This run uses the IHP SG13G2 PDK with a modified .lib file. The gates' delay, capacitance and power values were changed, so the results differ from those of the original IHP SG13G2. The other PDK files (.lef, .gds, wire RC) are unchanged.

### config.mk
export PLATFORM = ihp-sg13g2
export DESIGN_NAME = frame_sync_scheduler
export DESIGN_NICKNAME = d
export VERILOG_FILES = /design/src/rtl/frame_sync_pkg.sv /design/src/rtl/fs_sat_counter.sv /design/src/rtl/frame_sync_scheduler.sv
export SDC_FILE = /design/constraint.sdc
export NUM_CORES = 1
export LEC_CHECK = 0
export BUFFER_PORTS_ARGS = -buffer_cell sg13g2_buf_2
export CAP_MARGIN = 20
export CORE_UTILIZATION = 45
export DETAILED_ROUTE_END_ITERATION = 6
export GPL_TIMING_DRIVEN = 0
export LIB_FILES = /design/modified/sg13g2_stdcell_typ_1p20V_25C.lib
export PLACE_DENSITY_LB_ADDON = 0.2
export SYNTH_ARGS = -nofsm -noshare
export SYNTH_HDL_FRONTEND = slang
export SYNTH_SLANG_ARGS = --single-unit
### constraint.sdc
create_clock -name Clk -period 0.8 [get_ports Clk]
set_clock_uncertainty 0.05 [all_clocks]
set_input_delay 0.16 -clock Clk [delete_from_list [all_inputs] [get_ports Clk]]
set_output_delay 0.16 -clock Clk [all_outputs]
set_load 0.005 [all_outputs]
### src/rtl/frame_sync_pkg.sv
`default_nettype none
// ============================================================================
// Module  : frame_sync_pkg
// Brief   : Shared state encoding and sizing constants for frame sync control
// Revision: 1.0 - initial release
// ============================================================================
package frame_sync_pkg;

    localparam int HIT_W = 4;
    localparam int CNT_W = 16;

    // Defaults shared with the delay/data buffer sizing
    localparam int FRAME_LEN_DFLT   = 2560;
    localparam int HOLDOFF_LEN_DFLT = 32;

    typedef enum logic [2:0] {
        ST_IDLE    = 3'd0,
        ST_SEARCH  = 3'd1,
        ST_CONFIRM = 3'd2,
        ST_OUTPUT  = 3'd3,
        ST_HOLDOFF = 3'd4
    } state_t;

endpackage
`default_nettype wire

### src/rtl/fs_sat_counter.sv
`default_nettype none
// ============================================================================
// Module  : fs_sat_counter
// Brief   : Saturating up-counter with synchronous clear
// Revision: 1.0 - initial release
// ============================================================================
module fs_sat_counter
    import frame_sync_pkg::*;
#(
    parameter int WIDTH = CNT_W
) (
    input  logic             clk_i,
    input  logic             clr_i,
    input  logic             inc_i,
    output logic [WIDTH-1:0] cnt_o
);

    logic [WIDTH-1:0] cnt_q;
    logic [WIDTH-1:0] cnt_d;

    always_comb begin
        cnt_d = cnt_q;
        if (clr_i) begin
            cnt_d = '0;
        end else if (inc_i && (cnt_q != {WIDTH{1'b1}})) begin
            cnt_d = cnt_q + {{(WIDTH-1){1'b0}}, 1'b1};
        end
    end

    always_ff @(posedge clk_i) begin
        cnt_q <= cnt_d;
    end

    assign cnt_o = cnt_q;

endmodule
`default_nettype wire

### src/rtl/frame_sync_scheduler.sv
`default_nettype none
// ============================================================================
// Module  : frame_sync_scheduler
// Brief   : Frame detection sequencer: search, confirm, output window, holdoff
// Revision: 1.0 - initial release
// ============================================================================
module frame_sync_scheduler
    import frame_sync_pkg::*;
#(
    parameter int CONFIRM_LEN = 4,
    parameter int FRAME_LEN   = FRAME_LEN_DFLT,
    parameter int HOLDOFF_LEN = HOLDOFF_LEN_DFLT
) (
    input  logic        Clk,
    input  logic        Rst_n,
    input  logic        Enable,
    input  logic        Abort,
    input  logic        DetVld,
    input  logic        DetHit,
    input  logic        OutVld,
    output logic        DetectEnable,
    output logic        BufferOutputEnable,
    output logic        FrameStart,
    output logic        FrameDone,
    output logic        FrameAbort,
    output logic        Busy,
    output logic [15:0] FrameCount
);

    localparam logic [HIT_W-1:0] C_CONF_LEN   = HIT_W'(CONFIRM_LEN);
    localparam logic [CNT_W-1:0] C_FRAME_LAST = CNT_W'(FRAME_LEN - 1);
    localparam logic [CNT_W-1:0] C_HOLD_LAST  = CNT_W'(HOLDOFF_LEN - 1);

    state_t           state_q, state_d;
    logic [HIT_W-1:0] hit_q, hit_d;
    logic [CNT_W-1:0] smp_q, smp_d;
    logic [CNT_W-1:0] ho_q,  ho_d;

    logic det_en_q, buf_en_q, start_q, done_q, abort_q, busy_q;
    logic start_d, done_d, abort_d;

    always_comb begin
        state_d = state_q;
        hit_d   = hit_q;
        smp_d   = smp_q;
        ho_d    = ho_q;
        start_d = 1'b0;
        done_d  = 1'b0;
        abort_d = 1'b0;

        // Abort outranks everything, including a coincident final sample
        if (Abort) begin
            state_d = ST_IDLE;
            hit_d   = '0;
            smp_d   = '0;
            ho_d    = '0;
            abort_d = (state_q == ST_OUTPUT);
        end else begin
            case (state_q)
                ST_IDLE: begin
                    if (Enable) state_d = ST_SEARCH;
                end
                ST_SEARCH: begin
                    if (!Enable) begin
                        state_d = ST_IDLE;
                        hit_d   = '0;
                    end else if (DetVld && DetHit) begin
                        if (CONFIRM_LEN == 1) begin
                            state_d = ST_OUTPUT;
                            start_d = 1'b1;
                            hit_d   = '0;
                        end else begin
                            state_d = ST_CONFIRM;
                            hit_d   = {{(HIT_W-1){1'b0}}, 1'b1};
                        end
                    end
                end
                ST_CONFIRM: begin
                    if (!Enable) begin
                        state_d = ST_IDLE;
                        hit_d   = '0;
                    end else if (DetVld) begin
                        if (!DetHit) begin
                            state_d = ST_SEARCH;
                            hit_d   = '0;
                        end else if ((hit_q + 4'd1) == C_CONF_LEN) begin
                            state_d = ST_OUTPUT;
                            start_d = 1'b1;
                            hit_d   = '0;
                        end else begin
                            hit_d = hit_q + 4'd1;
                        end
                    end
                end
                ST_OUTPUT: begin
                    // Enable is only consulted once the frame has fully drained
                    if (OutVld) begin
                        if (smp_q == C_FRAME_LAST) begin
                            done_d  = 1'b1;
                            smp_d   = '0;
                            state_d = Enable ? ST_HOLDOFF : ST_IDLE;
                        end else begin
                            smp_d = smp_q + 16'd1;
                        end
                    end
                end
                ST_HOLDOFF: begin
                    if (ho_q == C_HOLD_LAST) begin
                        ho_d    = '0;
                        state_d = Enable ? ST_SEARCH : ST_IDLE;
                    end else begin
                        ho_d = ho_q + 16'd1;
                    end
                end
                default: begin
                    state_d = ST_IDLE;
                end
            endcase
        end
    end

    always_ff @(posedge Clk) begin
        if (!Rst_n) begin
            state_q  <= ST_IDLE;
            hit_q    <= '0;
            smp_q    <= '0;
            ho_q     <= '0;
            det_en_q <= 1'b0;
            buf_en_q <= 1'b0;
            start_q  <= 1'b0;
            done_q   <= 1'b0;
            abort_q  <= 1'b0;
            busy_q   <= 1'b0;
        end else begin
            state_q  <= state_d;
            hit_q    <= hit_d;
            smp_q    <= smp_d;
            ho_q     <= ho_d;
            det_en_q <= (state_d != ST_IDLE);
            buf_en_q <= (state_d == ST_OUTPUT);
            start_q  <= start_d;
            done_q   <= done_d;
            abort_q  <= abort_d;
            busy_q   <= (state_d != ST_IDLE);
        end
    end

    fs_sat_counter #(
        .WIDTH (CNT_W)
    ) u_frame_cnt (
        .clk_i (Clk),
        .clr_i (!Rst_n),
        .inc_i (done_d),
        .cnt_o (FrameCount)
    );

    assign DetectEnable       = det_en_q;
    assign BufferOutputEnable = buf_en_q;
    assign FrameStart         = start_q;
    assign FrameDone          = done_q;
    assign FrameAbort         = abort_q;
    assign Busy               = busy_q;

endmodule
`default_nettype wire
### ihp-sg13g2_excerpts/config.mk
# Some lines of ihp-sg13g2/config.mk
# The design's config.mk overrides what is set with ?=.
export DONT_USE_CELLS += \
sg13g2_lgcp_1 \
sg13g2_sighold \
sg13g2_slgcp_1 \
sg13g2_dfrbp_2
export IO_PLACER_V ?= Metal2
export IO_PLACER_H ?= Metal3
export MIN_ROUTING_LAYER    ?= Metal2
export MAX_ROUTING_LAYER    ?= Metal5
### ihp-sg13g2_excerpts/tech.lef
# Some lines of ihp-sg13g2/lef/sg13g2_tech.lef
LAYER Metal1
  TYPE ROUTING ;
  DIRECTION HORIZONTAL ;
  PITCH 0.42 ;
  WIDTH 0.16 ;
END Metal1
LAYER Metal2
  TYPE ROUTING ;
  DIRECTION VERTICAL ;
  PITCH 0.48 ;
  WIDTH 0.20 ;
END Metal2
LAYER Metal3
  TYPE ROUTING ;
  DIRECTION HORIZONTAL ;
  PITCH 0.42 ;
  WIDTH 0.20 ;
END Metal3
LAYER Metal4
  TYPE ROUTING ;
  DIRECTION VERTICAL ;
  PITCH 0.48 ;
  WIDTH 0.20 ;
END Metal4
LAYER Metal5
  TYPE ROUTING ;
  DIRECTION HORIZONTAL ;
  PITCH 0.42 ;
  WIDTH 0.20 ;
END Metal5
# Some lines of ihp-sg13g2/lef/sg13g2_stdcell.lef
SITE CoreSite
  CLASS CORE ;
  SIZE 0.48 BY 3.78 ;
END CoreSite
### ihp-sg13g2_excerpts/setRC.tcl
# Some lines of ihp-sg13g2/setRC.tcl
# kohm/um and pF/um, for estimates until the routed wires are extracted.
set_layer_rc -layer Metal2 -resistance 2.53519E-03 -capacitance 1.69121E-04
set_layer_rc -layer Metal3 -resistance 1.54329E-03 -capacitance 1.82832E-04
set_layer_rc -layer Metal4 -resistance 6.31424E-04 -capacitance 1.66454E-04
set_layer_rc -layer Metal5 -resistance 6.84051E-04 -capacitance 8.57431E-05
set_wire_rc -signal -resistance 2.07259E-03 -capacitance 1.73072E-04
set_wire_rc -clock -resistance 2.48603E-03 -capacitance 1.44812E-04
### ihp-sg13g2_excerpts/modified/cells.lib
/* modified .lib (not the original values) */
/* Excerpt of the modified library that the flow read. Cells: for some kinds of gate, the type with
   the most total area after synthesis of run 1. Some cells of the worst setup path after layout of
   run 1 are included. Delay tables are given for some arcs of that path, cut to the rows and
   columns near its slews and loads. Where several tables fit an arc's edges, the slowest sets its
   delay; tables that set no delay on this path are left out. Further tables are examples, with
   their first few index points only. Everything else is left out. */
/* /design/modified/sg13g2_stdcell_typ_1p20V_25C.lib (modified) */
library (sg13g2_stdcell_typ_1p20V_25C) {
  delay_model : table_lookup;
  capacitive_load_unit (1,pf);
  leakage_power_unit : "1pW";
  time_unit : "1ns";
  voltage_unit : "1V";
  nom_voltage : 1.2;
  power_lut_template (POWER_7x7ds1) {
    variable_1 : input_transition_time;
    variable_2 : total_output_net_capacitance;
  }
  lu_table_template (TIMING_DELAY_7x7ds1) {
    variable_1 : input_net_transition;
    variable_2 : total_output_net_capacitance;
  }
  power_lut_template (passive_POWER_7x1ds1) {
    variable_1 : input_transition_time;
  }
  cell (sg13g2_a21oi_1) {
    area : 9.072;
    cell_leakage_power : 93.8711;
    pin (Y) {
      direction : "output";
      function : "!((A1*A2)+B1)";
      max_capacitance : 0.3;
      timing () {
        related_pin : "A1";
        timing_sense : negative_unate;
        timing_type : combinational;
        cell_rise (TIMING_DELAY_7x7ds1) {
          index_1 ("0.0186, 0.0966, 0.174");
          index_2 ("0.001, 0.0234, 0.039");
          values ( \
            "0.0272079, 0.103648, 0.155867", \
            "0.0421357, 0.122474, 0.174939", \
            "0.0503072, 0.138302, 0.191435" \
          );
        }
      }
    }
    pin (A1) {
      direction : "input";
      capacitance : 0.00358656;
      rise_capacitance : 0.00355324;
      fall_capacitance : 0.00361988;
    }
    pin (A2) {
      direction : "input";
      capacitance : 0.00362889;
      rise_capacitance : 0.00368403;
      fall_capacitance : 0.00357376;
    }
    pin (B1) {
      direction : "input";
      capacitance : 0.00342517;
      rise_capacitance : 0.00350907;
      fall_capacitance : 0.00334127;
    }
  }
  cell (sg13g2_and2_1) {
    area : 9.072;
    cell_leakage_power : 100.455;
    pin (X) {
      direction : "output";
      function : "(A*B)";
      max_capacitance : 0.3;
    }
    pin (A) {
      direction : "input";
      capacitance : 0.00312735;
      rise_capacitance : 0.00312958;
      fall_capacitance : 0.00312511;
    }
    pin (B) {
      direction : "input";
      capacitance : 0.00311943;
      rise_capacitance : 0.00318508;
      fall_capacitance : 0.00305377;
    }
  }
  cell (sg13g2_and3_2) {
    area : 12.7008;
    pin (X) {
      direction : "output";
      function : "(A*B*C)";
      max_capacitance : 0.6;
      timing () {
        related_pin : "A";
        timing_sense : positive_unate;
        timing_type : combinational;
        cell_rise (TIMING_DELAY_7x7ds1) {
          index_1 ("0.0186, 0.0966, 0.174");
          index_2 ("0.001, 0.0468");
          values ( \
            "0.0593913, 0.106339", \
            "0.0777436, 0.125044", \
            "0.092299, 0.140428" \
          );
        }
      }
    }
    pin (A) {
      direction : "input";
      capacitance : 0.00314199;
      rise_capacitance : 0.0031374;
      fall_capacitance : 0.00314657;
    }
    pin (B) {
      direction : "input";
      capacitance : 0.00310447;
      rise_capacitance : 0.00316212;
      fall_capacitance : 0.00304682;
    }
    pin (C) {
      direction : "input";
      capacitance : 0.00310924;
      rise_capacitance : 0.00318073;
      fall_capacitance : 0.00303776;
    }
  }
  cell (sg13g2_buf_1) {
    area : 7.2576;
    cell_leakage_power : 111.42;
    pin (X) {
      direction : "output";
      function : "A";
      max_capacitance : 0.3;
    }
    pin (A) {
      direction : "input";
      capacitance : 0.00285187;
      rise_capacitance : 0.00288884;
      fall_capacitance : 0.0028149;
    }
  }
  cell (sg13g2_buf_8) {
    area : 23.5872;
    pin (X) {
      direction : "output";
      function : "A";
      max_capacitance : 2.4;
      timing () {
        related_pin : "A";
        timing_sense : positive_unate;
        timing_type : combinational;
        cell_rise (TIMING_DELAY_7x7ds1) {
          index_1 ("0.0186, 0.0966, 0.174");
          index_2 ("0.001, 0.1872");
          values ( \
            "0.039668, 0.0913848", \
            "0.0665117, 0.119063", \
            "0.083976, 0.137922" \
          );
        }
      }
    }
    pin (A) {
      direction : "input";
      capacitance : 0.0107929;
      rise_capacitance : 0.0109732;
      fall_capacitance : 0.0106126;
    }
  }
  cell (sg13g2_dfrbpq_1) {
    area : 48.9888;
    cell_leakage_power : 413.518;
    pin (Q) {
      direction : "output";
      function : "IQ";
      max_capacitance : 0.3;
    }
    pin (CLK) {
      direction : "input";
      capacitance : 0.00246502;
      rise_capacitance : 0.00264272;
      fall_capacitance : 0.00225769;
      internal_power () {
        rise_power (passive_POWER_7x1ds1) {
          index_1 ("0.0186, 0.0966, 0.174");
          values ( \
            "0.0082851, 0.00799537, 0.00801517" \
          );
        }
      }
    }
    pin (D) {
      direction : "input";
      capacitance : 0.00126346;
      rise_capacitance : 0.00125448;
      fall_capacitance : 0.00127245;
    }
    pin (RESET_B) {
      direction : "input";
      capacitance : 0.00452713;
      rise_capacitance : 0.00453597;
      fall_capacitance : 0.00451976;
    }
    ff (IQ,IQN) {
      clear : "RESET_B'";
      clocked_on : "CLK";
      next_state : "D";
    }
  }
  cell (sg13g2_dfrbpq_2) {
    area : 50.8032;
    pin (Q) {
      direction : "output";
      function : "IQ";
      max_capacitance : 0.6;
      timing () {
        related_pin : "CLK";
        timing_sense : non_unate;
        timing_type : rising_edge;
        cell_fall (TIMING_DELAY_7x7ds1) {
          index_1 ("0.0186, 0.0966, 0.174");
          index_2 ("0.001, 0.0468");
          values ( \
            "0.105081, 0.144376", \
            "0.128755, 0.168005", \
            "0.144703, 0.18395" \
          );
        }
      }
    }
    pin (CLK) {
      direction : "input";
      capacitance : 0.00247336;
      rise_capacitance : 0.00265137;
      fall_capacitance : 0.00226568;
    }
    pin (D) {
      direction : "input";
      capacitance : 0.00126672;
      rise_capacitance : 0.00125786;
      fall_capacitance : 0.00127558;
    }
    pin (RESET_B) {
      direction : "input";
      capacitance : 0.00456634;
      rise_capacitance : 0.00457556;
      fall_capacitance : 0.00455866;
    }
    ff (IQ,IQN) {
      clear : "RESET_B'";
      clocked_on : "CLK";
      next_state : "D";
    }
  }
  cell (sg13g2_inv_1) {
    area : 5.4432;
    cell_leakage_power : 49.7725;
    pin (Y) {
      direction : "output";
      function : "!(A)";
      max_capacitance : 0.3;
      timing () {
        related_pin : "A";
        timing_sense : negative_unate;
        timing_type : combinational;
        cell_rise (TIMING_DELAY_7x7ds1) {
          index_1 ("0.0186, 0.0966");
          index_2 ("0.001, 0.0234");
          values ( \
            "0.0133671, 0.055183", \
            "0.0258917, 0.0827964" \
          );
        }
      }
    }
    pin (A) {
      direction : "input";
      capacitance : 0.00346961;
      rise_capacitance : 0.00353223;
      fall_capacitance : 0.00340701;
    }
  }
  cell (sg13g2_mux2_1) {
    area : 18.144;
    cell_leakage_power : 273.436;
    pin (X) {
      direction : "output";
      function : "(!S*A0)+(S*A1)";
      max_capacitance : 0.3;
      timing () {
        related_pin : "A0";
        timing_sense : positive_unate;
        timing_type : combinational;
        cell_rise (TIMING_DELAY_7x7ds1) {
          index_1 ("0.0186, 0.0966");
          index_2 ("0.001, 0.0234, 0.039");
          values ( \
            "0.0404365, 0.076582, 0.0993018", \
            "0.0586134, 0.0949291, 0.117698" \
          );
        }
      }
    }
    pin (A0) {
      direction : "input";
      capacitance : 0.00266933;
      rise_capacitance : 0.00271009;
      fall_capacitance : 0.00262856;
    }
    pin (A1) {
      direction : "input";
      capacitance : 0.00276923;
      rise_capacitance : 0.00280982;
      fall_capacitance : 0.00272863;
    }
    pin (S) {
      direction : "input";
      capacitance : 0.0048483;
      rise_capacitance : 0.00489273;
      fall_capacitance : 0.00480387;
    }
  }
  cell (sg13g2_nand4_1) {
    area : 10.8864;
    cell_leakage_power : 61.3531;
    pin (Y) {
      direction : "output";
      function : "!(A*B*C*D)";
      max_capacitance : 0.3;
      timing () {
        related_pin : "A";
        timing_sense : negative_unate;
        timing_type : combinational;
        cell_fall (TIMING_DELAY_7x7ds1) {
          index_1 ("0.0186, 0.0966, 0.174");
          index_2 ("0.001, 0.0234");
          values ( \
            "0.0411424, 0.170071", \
            "0.0599643, 0.194041", \
            "0.0732262, 0.217976" \
          );
        }
      }
    }
    pin (A) {
      direction : "input";
      capacitance : 0.00327297;
      rise_capacitance : 0.00330882;
      fall_capacitance : 0.00323712;
    }
    pin (B) {
      direction : "input";
      capacitance : 0.00343179;
      rise_capacitance : 0.00354196;
      fall_capacitance : 0.00332161;
    }
    pin (C) {
      direction : "input";
      capacitance : 0.00345314;
      rise_capacitance : 0.0035778;
      fall_capacitance : 0.00332848;
    }
    pin (D) {
      direction : "input";
      capacitance : 0.00341925;
      rise_capacitance : 0.00355825;
      fall_capacitance : 0.00328026;
    }
  }
  cell (sg13g2_nor2_1) {
    area : 7.2576;
    cell_leakage_power : 92.8743;
    pin (Y) {
      direction : "output";
      function : "!(A+B)";
      max_capacitance : 0.3;
      internal_power () {
        related_pin : "B";
        rise_power (POWER_7x7ds1) {
          index_1 ("0.0186, 0.0966");
          index_2 ("0.001, 0.0234, 0.039");
          values ( \
            "0.00261938, 0.0031093, 0.00311224", \
            "0.00252156, 0.00281228, 0.00285393" \
          );
        }
      }
    }
    pin (A) {
      direction : "input";
      capacitance : 0.00285824;
      rise_capacitance : 0.00283145;
      fall_capacitance : 0.00288503;
    }
    pin (B) {
      direction : "input";
      capacitance : 0.00274392;
      rise_capacitance : 0.0028132;
      fall_capacitance : 0.00267462;
    }
  }
  cell (sg13g2_nor4_2) {
    area : 21.7728;
    pin (Y) {
      direction : "output";
      function : "!(A+B+C+D)";
      max_capacitance : 0.6;
      timing () {
        related_pin : "D";
        timing_sense : negative_unate;
        timing_type : combinational;
        cell_rise (TIMING_DELAY_7x7ds1) {
          index_1 ("0.0186, 0.0966");
          index_2 ("0.001, 0.0468");
          values ( \
            "0.0317556, 0.173356", \
            "0.044134, 0.186421" \
          );
        }
      }
    }
    pin (A) {
      direction : "input";
      capacitance : 0.00541335;
      rise_capacitance : 0.00535081;
      fall_capacitance : 0.00547588;
    }
    pin (B) {
      direction : "input";
      capacitance : 0.00537413;
      rise_capacitance : 0.00535782;
      fall_capacitance : 0.00539043;
    }
    pin (C) {
      direction : "input";
      capacitance : 0.00533174;
      rise_capacitance : 0.00535814;
      fall_capacitance : 0.00530533;
    }
    pin (D) {
      direction : "input";
      capacitance : 0.00520193;
      rise_capacitance : 0.00537556;
      fall_capacitance : 0.0050283;
    }
  }
  cell (sg13g2_o21ai_1) {
    area : 9.072;
    cell_leakage_power : 75.984;
    pin (Y) {
      direction : "output";
      function : "!((A1+A2)*B1)";
      max_capacitance : 0.3;
      timing () {
        related_pin : "A1";
        timing_sense : negative_unate;
        timing_type : combinational;
        cell_rise (TIMING_DELAY_7x7ds1) {
          index_1 ("0.0186, 0.0966, 0.174");
          index_2 ("0.001, 0.0234, 0.039");
          values ( \
            "0.0521364, 0.174429, 0.258168", \
            "0.0743717, 0.199705, 0.283664", \
            "0.0888295, 0.221337, 0.305603" \
          );
        }
      }
    }
    pin (A1) {
      direction : "input";
      capacitance : 0.00310183;
      rise_capacitance : 0.00318705;
      fall_capacitance : 0.00301661;
    }
    pin (A2) {
      direction : "input";
      capacitance : 0.00307335;
      rise_capacitance : 0.00324534;
      fall_capacitance : 0.00290137;
    }
    pin (B1) {
      direction : "input";
      capacitance : 0.00295286;
      rise_capacitance : 0.00303565;
      fall_capacitance : 0.00287007;
    }
  }
  cell (sg13g2_or4_1) {
    area : 14.5152;
    cell_leakage_power : 139.002;
    pin (X) {
      direction : "output";
      function : "(A+B+C+D)";
      max_capacitance : 0.3;
      timing () {
        related_pin : "A";
        timing_sense : positive_unate;
        timing_type : combinational;
        cell_fall (TIMING_DELAY_7x7ds1) {
          index_1 ("0.0186, 0.0966");
          index_2 ("0.001, 0.0234");
          values ( \
            "0.162103, 0.237764", \
            "0.184884, 0.260527" \
          );
        }
      }
    }
    pin (A) {
      direction : "input";
      capacitance : 0.00279488;
      rise_capacitance : 0.0028091;
      fall_capacitance : 0.00278065;
    }
    pin (B) {
      direction : "input";
      capacitance : 0.00269692;
      rise_capacitance : 0.00273483;
      fall_capacitance : 0.00265902;
    }
    pin (C) {
      direction : "input";
      capacitance : 0.00266154;
      rise_capacitance : 0.0027166;
      fall_capacitance : 0.00260649;
    }
    pin (D) {
      direction : "input";
      capacitance : 0.00257287;
      rise_capacitance : 0.0026855;
      fall_capacitance : 0.00246025;
    }
  }
  cell (sg13g2_tiehi) {
    area : 7.2576;
    cell_leakage_power : 44.1302;
    pin (L_HI) {
      direction : "output";
      function : "1";
    }
  }
  cell (sg13g2_xnor2_1) {
    area : 14.5152;
    cell_leakage_power : 167.5;
    pin (Y) {
      direction : "output";
      function : "!(A^B)";
      max_capacitance : 0.3;
      timing () {
        related_pin : "B";
        timing_sense : positive_unate;
        timing_type : combinational;
        when : "A";
        cell_fall (TIMING_DELAY_7x7ds1) {
          index_1 ("0.0186, 0.0966");
          index_2 ("0.001, 0.0234, 0.039");
          values ( \
            "0.0496385, 0.112601, 0.1565", \
            "0.071731, 0.136358, 0.180409" \
          );
        }
      }
      internal_power () {
        related_pin : "B";
        rise_power (POWER_7x7ds1) {
          index_1 ("0.0186, 0.0966, 0.174");
          index_2 ("0.001, 0.0234");
          values ( \
            "0.00906831, 0.00903062", \
            "0.00868392, 0.00886364", \
            "0.00869028, 0.00887953" \
          );
        }
      }
    }
    pin (A) {
      direction : "input";
      capacitance : 0.00522826;
      rise_capacitance : 0.00525913;
      fall_capacitance : 0.0051974;
    }
    pin (B) {
      direction : "input";
      capacitance : 0.00473213;
      rise_capacitance : 0.00475194;
      fall_capacitance : 0.00471232;
    }
  }
}
The following results are with the modified .lib, not the original.
## Use of the excerpt's cells after synthesis of run 1

Cells by type:

| cell type | number | area of all instances (um2) |
|---|---|---|
| dfrbpq_1 | 60 | 2939.3 |
| nor2_1 | 49 | 355.6 |
| xnor2_1 | 24 | 348.4 |
| nand4_1 | 16 | 174.2 |
| and2_1 | 15 | 136.1 |
| o21ai_1 | 9 | 81.6 |
| inv_1 | 14 | 76.2 |
| nor4_2 | 3 | 65.3 |
| a21oi_1 | 7 | 63.5 |
| mux2_1 | 3 | 54.4 |
| buf_1 | 5 | 36.3 |
| or4_1 | 2 | 29.0 |
| tiehi | 1 | 7.3 |
| types not in the excerpt (15) | 108 | 1132.1 |
| all cells | 316 | 5499.4 |

## Cell delays on the worst setup path of the routed design of run 1

With extracted wires. A load is pins plus wire; the timer also models wire resistance, so a delay can differ from the table's value at that load.

| start of the path | value |
|---|---|
| path kind | register to register |
| launch clock arrival | 0.2508 ns |

Arc by arc:

| cell type | timing arc | transitions | input wire delay (ns) | slew at the input (ns) | fanout | load (pF) | arc delay (ns) |
|---|---|---|---|---|---|---|---|
| dfrbpq_2 | CLK -> Q | rise -> fall | 0.0000 | 0.0216 | 2 | 0.0072 | 0.1113 |
| or4_1 | A -> X | fall -> fall | 0.0000 | 0.0161 | 2 | 0.0153 | 0.2096 |
| nor4_2 | D -> Y | fall -> rise | 0.0002 | 0.0714 | 3 | 0.0131 | 0.0776 |
| buf_1 | A -> X | rise -> rise | 0.0002 | 0.0854 | 1 | 0.0050 | 0.0639 |
| and3_2 | A -> X | rise -> rise | 0.0000 | 0.0228 | 2 | 0.0206 | 0.0802 |
| buf_8 | A -> X | rise -> rise | 0.0004 | 0.0350 | 7 | 0.0406 | 0.0562 |
| nand4_1 | A -> Y | rise -> fall | 0.0002 | 0.0234 | 1 | 0.0052 | 0.0668 |
| xnor2_1 | B -> Y | fall -> fall | 0.0000 | 0.0683 | 1 | 0.0034 | 0.0705 |
| and2_1 | B -> X | fall -> fall | 0.0000 | 0.0290 | 1 | 0.0018 | 0.0362 |

| at the end point | value |
|---|---|
| data arrival time | 1.0241 ns |
| data required time | 0.9242 ns |
| path slack | -0.0999 ns |

The following results are with the modified .lib, not the original.
==> results.toml, run 1 <==
[die]
start_util_pct = 47.27
die_w_um = 145.6
die_area_sq_um = 21180
taps = 0
die_h_um = 145.6
pin_count = 29
rows = 28
coreArea_sq_um = 11630

[sta]
max_slew_margin_pct = 93.34
clock.fmax_ghz = 1.111
drv_fanout = 1
worstMarginPinSlew_ns = 0.1670
rsz0062_at_grt = "yes"
period_needed_ns = 0.8999
final-setup-viol-count = 29
period_share_pct = 112.5
hold_violations = 0
tns_ns = -1.588
setup_ws_ns = -0.09991
slew_viol_final = 0

[synth]
syn_avg_cell_area_sq_um = 17.40
syn-cell-area_sq_um = 5499
syn_inst = 316
seq_area_frac_synth_pct = 53.45
ys_warn_count = 1
yosys.cell_types.count = 28
synth-seq-cells = 60

[route]
drtIter0Drc = 119
drc = 0
routed_wl_um = 9060
wl_per_cell_um = 18.57
vias = 2462
first_pass_iters = 4
drt.antenna.violating_nets = 0
via_per_inst = 5.045

[clocking]
clock-root-buffer = "buf_4"
clk_pin_slew_ns = 0.02
numCtsBuffers = 17
htreeDepth = 4
cts_buffer_depth = 2
cts.sinks = 60
cts_tree = "built"
clkLatencyLatePin_ns = 0.25

[grt]
antenna_found_initial = 0
grt_pass1_vias = 2500
grt_pass1_wl_um = 14950
grt_max_degree = 17
gr-total-overflow = 0
grt_usage_pct = 6.143

[setup_path]
startpoint_type = "register"
cp_data_required_time_ns = 0.92
critical_path.cell_chain = "or4_1 > nor4_2 > buf_1 > and3_2 > buf_8 > nand4_1 > xnor2_1 > and2_1"
path_max_fanout = 7
cp.arrival_ns = 1.02
end_kind = "register"
path_buf_inv = 2
crit_family = "simple AND/OR/NAND/NOR gates"
crit_slowest_cell = "or4_1"
max_stage_delay_ns = 0.21
path_class = "register to register"

[place]
io_buffers = 28
dp_slack_ns = -0.2606
place_inst = 408
gp_congestion = 0.4773
place_area_sq_um = 6247
post-dp-hpwl_um = 6123

[final_layout]
layout-drive-gt1-share_pct = 20.29
antenna_cells = 0
fin_nets = 483
area_delta_synth_final_pct = 32.93
postLayoutCellArea_sq_um = 7310
layout.cells.non_filler = 488

[pwr]
p_comb_share_pct = 2.2
switching_share_pct = 16.29
switching_power_mw = 1.038
seq_power_share_pct = 48.1
clkPwrFrac_pct = 49.7
p_leak_nw = 244.8
worst_ir_drop_vdd_mv = 7.705
fin_total_pwr_mw = 6.370
p_int_mw = 5.332
power_density_nw_per_um2 = 871.3

[job]
max-cap-violations = 0

[min_path]
hold_class = "primary input to register"

[status]
violations = "max-fanout violations, negative setup slack"
status = "complete, but fails checks"
==> worst register-to-register path: stages (launching register included) <==
cell,delay [ns]
dfrbpq_2,0.11
or4_1,0.21
nor4_2,0.08
buf_1,0.06
and3_2,0.08
buf_8,0.06
nand4_1,0.07
xnor2_1,0.07
and2_1,0.04
==> state kept, by name (all words and copies together), names as in the netlist <==
register / cells
ho_q: 16
smp_q: 16
u_frame_cnt.cnt_o: 16
hit_q: 4
state_q: 3
BufferOutputEnable: 1
Busy: 1
FrameAbort: 1
FrameDone: 1
FrameStart: 1
==> synthesized netlist by cell type <==
| library cell | n | area, sq um |
|---|---|---|
| xor2_1 | 20 | 290.3 |
| and2_1 | 15 | 136.1 |
| nor3_2 | 1 | 16.33 |
| or2_1 | 3 | 27.22 |
| buf_2 | 1 | 9.072 |
| nor4_1 | 3 | 32.66 |
| mux2_1 | 3 | 54.43 |
| nor4_2 | 3 | 65.32 |
| and3_1 | 6 | 76.20 |
| a21oi_1 | 7 | 63.50 |
| nand2_1 | 21 | 152.4 |
| buf_1 | 5 | 36.29 |
| nand3b_1 | 4 | 50.80 |
| tiehi | 1 | 7.258 |
| and4_1 | 3 | 43.55 |
| xnor2_1 | 24 | 348.4 |
| o21ai_1 | 9 | 81.65 |
| a21o_1 | 4 | 50.80 |
| inv_1 | 14 | 76.20 |
| dfrbpq_1 | 60 | 2939 |
| nand3_1 | 16 | 145.2 |
| nor3_1 | 12 | 108.9 |
| a22oi_1 | 1 | 10.85 |
| nor2_1 | 49 | 355.6 |
| nor2b_1 | 5 | 45.36 |
| nand2b_1 | 8 | 72.58 |
| nand4_1 | 16 | 174.2 |
| or4_1 | 2 | 29.03 |
==> per-layer routing <==
| layer | global-route usage (%) | vias up | wire [um] |
|---|---|---|---|
| Metal2 | 16.30 | 1041 | 5413 |
| Metal5 | 0 | - | 0 |
| Metal1 | - | 1385 | - |
| Metal4 | 0 | 0 | 106 |
| Metal3 | 9.151 | 36 | 3539 |
==> path summary, 6_finish.rpt <==
check | from | endpoint | slack, ns | depth (start not counted)
setup / recovery | smp_q[14]$_SDFFE_PP0P_ | u_frame_cnt.cnt_o[5]$_SDFFE_PN0P_ | -0.1 | 8
setup reg to reg | smp_q[14]$_SDFFE_PP0P_ | u_frame_cnt.cnt_o[5]$_SDFFE_PN0P_ | -0.1 | 8
hold reg to reg | u_frame_cnt.cnt_o[7]$_SDFFE_PN0P_ | u_frame_cnt.cnt_o[7]$_SDFFE_PN0P_ | 0.15 | 2
hold / removal | Enable | state_q[2]$_SDFF_PN0_ | 0.03 | 3
==> cell families (layout without fill, tap and decap cells) <==
logic type	count (synthesis)	in the layout	share of synthesized area, %
buffers and inverters	20	133	2.211
xor gates and xnor gates	44	44	11.61
other	1	60	0.1320
DFF	60	60	53.45
AOI/OAI and AO/OA	21	21	3.760
and+or+nand+nor	167	167	27.85
muxes	3	3	0.9898
==> layout make-up <==
class                           instances  area, sq um
Inverter                               14        76.20
Multi-Input combinational cell        235         2531
Clock buffer                           31        493.5
Fill cell                             608         4324
Timing Repair Buffer                   83        772.9
Sequential cell                        60         2965
Tie cell                               60        435.5
Buffer                                  5        36.29
==> power by group through the flow <==
stage	registers, mW	clock network, mW	logic [mW]
detailed placement	3.08	0	0.116
global route	3.06	3.39	0.162
finish	3.06	3.16	0.143
global placement	3.08	0	0.110
floorplan	3.08	0	0.0694
CTS	3.06	3.23	0.133
==> metrics by stage <==
| step | utilization, % | hold WS, ns |
|---|---|---|
| finish | 62.84 | 0.02873 |
| global route | 62.84 | 0.03291 |
| CTS | 60.71 | 0.02373 |
| detailed placement | 53.70 | 0.1385 |
| global placement | 53.38 | 0.1388 |
| floorplan | - | 0.1275 |
==> repair_timing <==
action                                  4_1_cts  5_1_grt
hold buffers                                  4        0
endpoints found under the hold margin         8        0
endpoints found under the setup margin       31       40
pin swaps                                    30       27
gates resized for setup                      23       21
setup buffers                                24       22
==> cell usage in the layout (no fill, tap or decap), types with 5 or more instances in the layout <==
master    count
nor2b_1       5
inv_1        14
a21oi_1       6
dfrbpq_1     46
buf_8        19
nor3_2        8
nand4_1      16
xor2_1       20
tiehi        60
xnor2_1      24
buf_1        54
dfrbpq_2     14
nand3_1      16
nor2_1       47
nand2_2       5
o21ai_1       9
nor3_1        5
nand2b_1      7
and2_1       15
nand2_1      16
buf_2        39
Note: power is estimated with default switching activity, not from simulation.
==> run 2: changes to the inputs <==
==> constraint.sdc (replaced) <==
create_clock -name Clk -period 0.8 [get_ports Clk]
set_clock_uncertainty 0.05 [all_clocks]
set_input_delay 0.12 -clock Clk [delete_from_list [all_inputs] [get_ports Clk]]
set_output_delay 0.12 -clock Clk [all_outputs]
set_load 0.005 [all_outputs]
The following results are with the modified .lib, not the original.
==> results.toml, run 2 (synthesis results as in run 1) <==
[status]
status = "complete, but fails checks"
violations = "max-fanout violations, negative setup slack"

[die]
die_h_um = 145.6
pin_count = 29
die_w_um = 145.6
die_area_sq_um = 21180
rows = 28
start_util_pct = 47.27
coreArea_sq_um = 11630
taps = 0

[final_layout]
antenna_cells = 0
postLayoutCellArea_sq_um = 7312
fin_nets = 483
fillers = 605
layout-drive-gt1-share_pct = 19.67
layout.cells.non_filler = 488
final_core_util_pct = 62.85
area_delta_synth_final_pct = 32.96
final_cell_mix = "tiehi (60), buf_1 (55), nor2_1 (48)"
final_common_cell = "tiehi"

[sta]
tns_ns = -1.599
hold_ws_ns = 0.03548
clock.fmax_ghz = 1.112
setup_ws_ns = -0.09955
drv_fanout = 1
final-setup-viol-count = 30
worstMarginPinSlew_ns = 0.1674
slew_viol_final = 0
period_needed_ns = 0.8995
rsz0062_at_grt = "yes"
max_slew_margin_pct = 93.33
period_share_pct = 112.4
hold_violations = 0

[clocking]
cts_tree = "built"
clkLatencyLatePin_ns = 0.25
clk_pin_slew_ns = 0.02
numCtsBuffers = 17
cts_buffer_depth = 2
clock-root-buffer = "buf_4"
cts.sinks = 60
htreeDepth = 4

[setup_path]
cp_data_required_time_ns = 0.92
path_class = "register to register"
end_kind = "register"
startpoint_type = "register"
path_max_fanout = 7
reg2regPathDepth = 8
cp.arrival_ns = 1.02

[place]
io_buffers = 28
gp_congestion = 0.4773
place_inst = 408
place_area_sq_um = 6247
post-dp-hpwl_um = 6123
dp_slack_ns = -0.2606

[min_path]
hold_class = "primary input to register"
min_delay_path_depth = 5

[pwr]
p_leak_nw = 245.2
switching_share_pct = 16.26
switching_power_mw = 1.036
p_int_mw = 5.335
seq_power_share_pct = 48.1
power_density_nw_per_um2 = 871.3
clkPwrFrac_pct = 49.6
fin_total_pwr_mw = 6.371
worst_ir_drop_vdd_mv = 7.684
p_comb_share_pct = 2.3

[route]
drt-metal2-wl_um = 5365
metal3RoutedLength_um = 3529
wl_per_cell_um = 18.59
via_per_inst = 5.061
drc = 0
first_pass_iters = 4
vias = 2470
wl_metal4_um = 175
drtIter0Drc = 124
drt.antenna.violating_nets = 0
routed_wl_um = 9070

[grt]
antenna_found_initial = 0
grt_max_degree = 17
grt_usage_pct = 6.152
gr-total-overflow = 0
grt_pass1_vias = 2503
grt_pass1_wl_um = 14980

[job]
max-cap-violations = 0
==> run 2: power by group through the flow <==
stage / logic (mW) / registers [mW] / clock network [mW]
2_1_floorplan: 0.0694 / 3.08 / 0
3_3_place_gp: 0.110 / 3.08 / 0
3_5_place_dp: 0.116 / 3.08 / 0
4_1_cts: 0.137 / 3.06 / 3.23
5_1_grt: 0.166 / 3.06 / 3.39
6_report: 0.146 / 3.06 / 3.16
==> run 2: area by class of cell <==
type	count	area (sq um)	share of cell area (%)
buffer	5	36.29	0.4963
clock buffer	31	493.5	6.749
inverter	14	76.20	1.042
multi-input combinational	235	2527	34.57
sequential	60	2965	40.55
tie	60	435.5	5.955
timing repair buffer	83	778.4	10.65
==> run 2: final timing paths <==
kind / start / endpoint / slack, ns
hold / removal: OutVld / smp_q[0]$_SDFFE_PP0P_ / 0.04
setup reg to reg: smp_q[14]$_SDFFE_PP0P_ / u_frame_cnt.cnt_o[5]$_SDFFE_PN0P_ / -0.1
setup / recovery: smp_q[14]$_SDFFE_PP0P_ / u_frame_cnt.cnt_o[5]$_SDFFE_PN0P_ / -0.1
hold reg to reg: u_frame_cnt.cnt_o[7]$_SDFFE_PN0P_ / u_frame_cnt.cnt_o[7]$_SDFFE_PN0P_ / 0.15
==> run 2: layer usage <==
metal,track usage (%),part of all wire [%],vias up
Metal1,-,-,1384
Metal2,16.35,59,1041
Metal3,9.151,39,45
Metal4,0,1.9,0
Metal5,0,0,-
==> run 2: what timing repair did <==
| item | 4_1_cts | 5_1_grt |
|---|---|---|
| setup endpoints to repair | 31 | 39 |
| pin swaps | 30 | 25 |
| endpoints found under the hold margin | 12 | 0 |
| hold buffers | 5 | 0 |
| setup buffers | 24 | 21 |
| resized for setup | 23 | 19 |
==> run 2: critical path, cell delays in order (launching register included) <==
cell and delay [ns]:
dfrbpq_2 0.11, or4_1 0.21, nor4_2 0.08, buf_1 0.06
and3_2 0.08, buf_8 0.06, nand4_1 0.07, xnor2_1 0.07
and2_1 0.04
==> run 3: changes to the inputs <==
--- a/config.mk
+++ b/config.mk
@@ -8,6 +8,7 @@
 export BUFFER_PORTS_ARGS = -buffer_cell sg13g2_buf_2
 export CAP_MARGIN = 20
 export CORE_UTILIZATION = 45
+export CTS_BUF_LIST = sg13g2_buf_2 sg13g2_buf_4 sg13g2_buf_8
 export DETAILED_ROUTE_END_ITERATION = 6
 export GPL_TIMING_DRIVEN = 0
 export LIB_FILES = /design/modified/sg13g2_stdcell_typ_1p20V_25C.lib
The following results are with the modified .lib, not the original.
==> results.toml, run 3 (synthesis results as in run 1) <==
[die]
taps = 0
die_h_um = 145.6
start_util_pct = 47.27
coreArea_sq_um = 11630
rows = 28
pin_count = 29
die_w_um = 145.6
die_area_sq_um = 21180

[pwr]
p_leak_nw = 248.3
worst_ir_drop_vdd_mv = 7.642
power_density_nw_per_um2 = 899.5
fin_total_pwr_mw = 6.563

[status]
status = "complete, but fails checks"
violations = "max-fanout violations, negative setup slack"

[grt]
grt_usage_pct = 6.086
use_metal4_pct = 0
gr-total-overflow = 0
use_metal2_pct = 16.15
antenna_found_initial = 0
grt_pass1_vias = 2482
grtUsagemetal3_pct = 9.069
grt-busiest-layer = "Metal2"
grt_pass1_wl_um = 14810
grt_max_degree = 17

[clocking]
cts_buffer_depth = 2
numCtsBuffers = 17
cts_tree = "built"
htreeDepth = 4
cts.sinks = 60
clk_pin_slew_ns = 0.02
clkLatencyLatePin_ns = 0.25
clock-root-buffer = "buf_4"

[sta]
period_needed_ns = 0.8994
clock.fmax_ghz = 1.112
drv_fanout = 1
period_share_pct = 112.4
final-setup-viol-count = 32
max_slew_margin_pct = 93.26
hold_violations = 0
worstMarginPinSlew_ns = 0.1691
rsz0062_at_grt = "yes"
slew_viol_final = 0
setup_ws_ns = -0.09938
hold_ws_ns = 0.03728

[final_layout]
layout.cells.non_filler = 483
fillers = 594
antenna_cells = 0
layout-drive-gt1-share_pct = 22.36
fin_nets = 478
area_delta_synth_final_pct = 32.66
final_cell_mix = "tiehi (60), buf_2 (49), nor2_1 (47)"
final_common_cell = "tiehi"

[setup_path]
path_class = "register to register"
crit_slowest_cell = "or4_1"
path_max_fanout = 7
path_buf_inv = 2
critical_path.cell_chain = "or4_1 > nor4_2 > buf_1 > and3_2 > buf_8 > nand4_1 > xnor2_1 > and2_1"
max_stage_delay_ns = 0.21
startpoint_type = "register"
cp_data_required_time_ns = 0.92
cp.arrival_ns = 1.02
end_kind = "register"
crit_family = "simple AND/OR/NAND/NOR gates"

[route]
via_per_inst = 4.994
wl_per_cell_um = 18.25
vias = 2412
drc = 0
drtIter0Drc = 108
first_pass_iters = 4
routed_wl_um = 8816
drt.antenna.violating_nets = 0

[min_path]
hold_class = "primary input to register"

[place]
io_buffers = 28
post-dp-hpwl_um = 6123
place_inst = 408
gp_congestion = 0.4773

[job]
max-cap-violations = 0
[run 3: changes by cell type in the layout (fill, tap and decap cells not counted)]
cell      previous run  this run
buf_1               55        38
buf_2               37        49
nand2b_1             7         8
nand2b_2             1         0
nor2_1              48        47
nor2_2               1         2
[run 3: final timing paths]
| path | startpoint | slack, ns | endpoint | cells after the start |
|---|---|---|---|---|
| worst max register to register | smp_q[14]$_SDFFE_PP0P_ | -0.1 | u_frame_cnt.cnt_o[5]$_SDFFE_PN0P_ | 8 |
| worst min register to register | hit_q[1]$_SDFFE_PP0P_ | 0.15 | FrameStart$_SDFF_PP0_ | 2 |
| worst min-delay path | OutVld | 0.04 | smp_q[0]$_SDFFE_PP0P_ | 5 |
| worst max-delay path | smp_q[14]$_SDFFE_PP0P_ | -0.1 | u_frame_cnt.cnt_o[5]$_SDFFE_PN0P_ | 8 |
[run 3: power breakdown]
part	internal (mW)	switching [mW]
logic	0.0569	0.0885
registers	3.06	0.00323
clock network	2.40	0.958
[run 3: what timing repair did]
item,4_1_cts,5_1_grt
hold buffers,5,0
gates cloned,0,0
gates resized for setup,23,18
setup buffers,24,16
setup endpoints to repair,32,43
pin swaps,30,21
endpoints found under the hold margin,12,0
[run 3: area by class of cell]
type / instances / area (sq um) / share of cell area (%)
tie cells: 60 / 435.5 / 5.969
flip-flops and latches: 60 / 2965 / 40.64
inverters: 14 / 76.20 / 1.045
plain buffers: 5 / 36.29 / 0.4974
clock buffers: 31 / 518.9 / 7.113
repair buffers: 78 / 738.5 / 10.12
multi-input cells: 235 / 2526 / 34.62
[run 3: worst min-delay path: stages]
cell     delay [ns]
buf_2          0.04
inv_1          0.05
nor2_1         0.04
xnor2_1        0.05
nor2_1         0.01
[run 3: per-stage QoR]
stage | TNS, ns | area (sq um) | worst slack [ns] | util, %
after CTS | -1.608 | 7102 | -0.1203 | 61.04
final | -1.604 | 7296 | -0.09938 | 62.71
after global routing | -3.878 | 7296 | -0.1771 | 62.71
after global placement | -2.787 | 6211 | -0.2181 | 53.38
after detailed placement | -4.026 | 6247 | -0.2606 | 53.70
after floorplan | -0.05588 | 5957 | -0.01127 | -
[run 3: per-layer routing]
layer	up-vias	share of wire, %	wire length (um)
Metal3	33	39	3470
Metal4	0	1.5	134
Metal5	-	0	0
Metal1	1375	-	-
Metal2	1004	59	5211
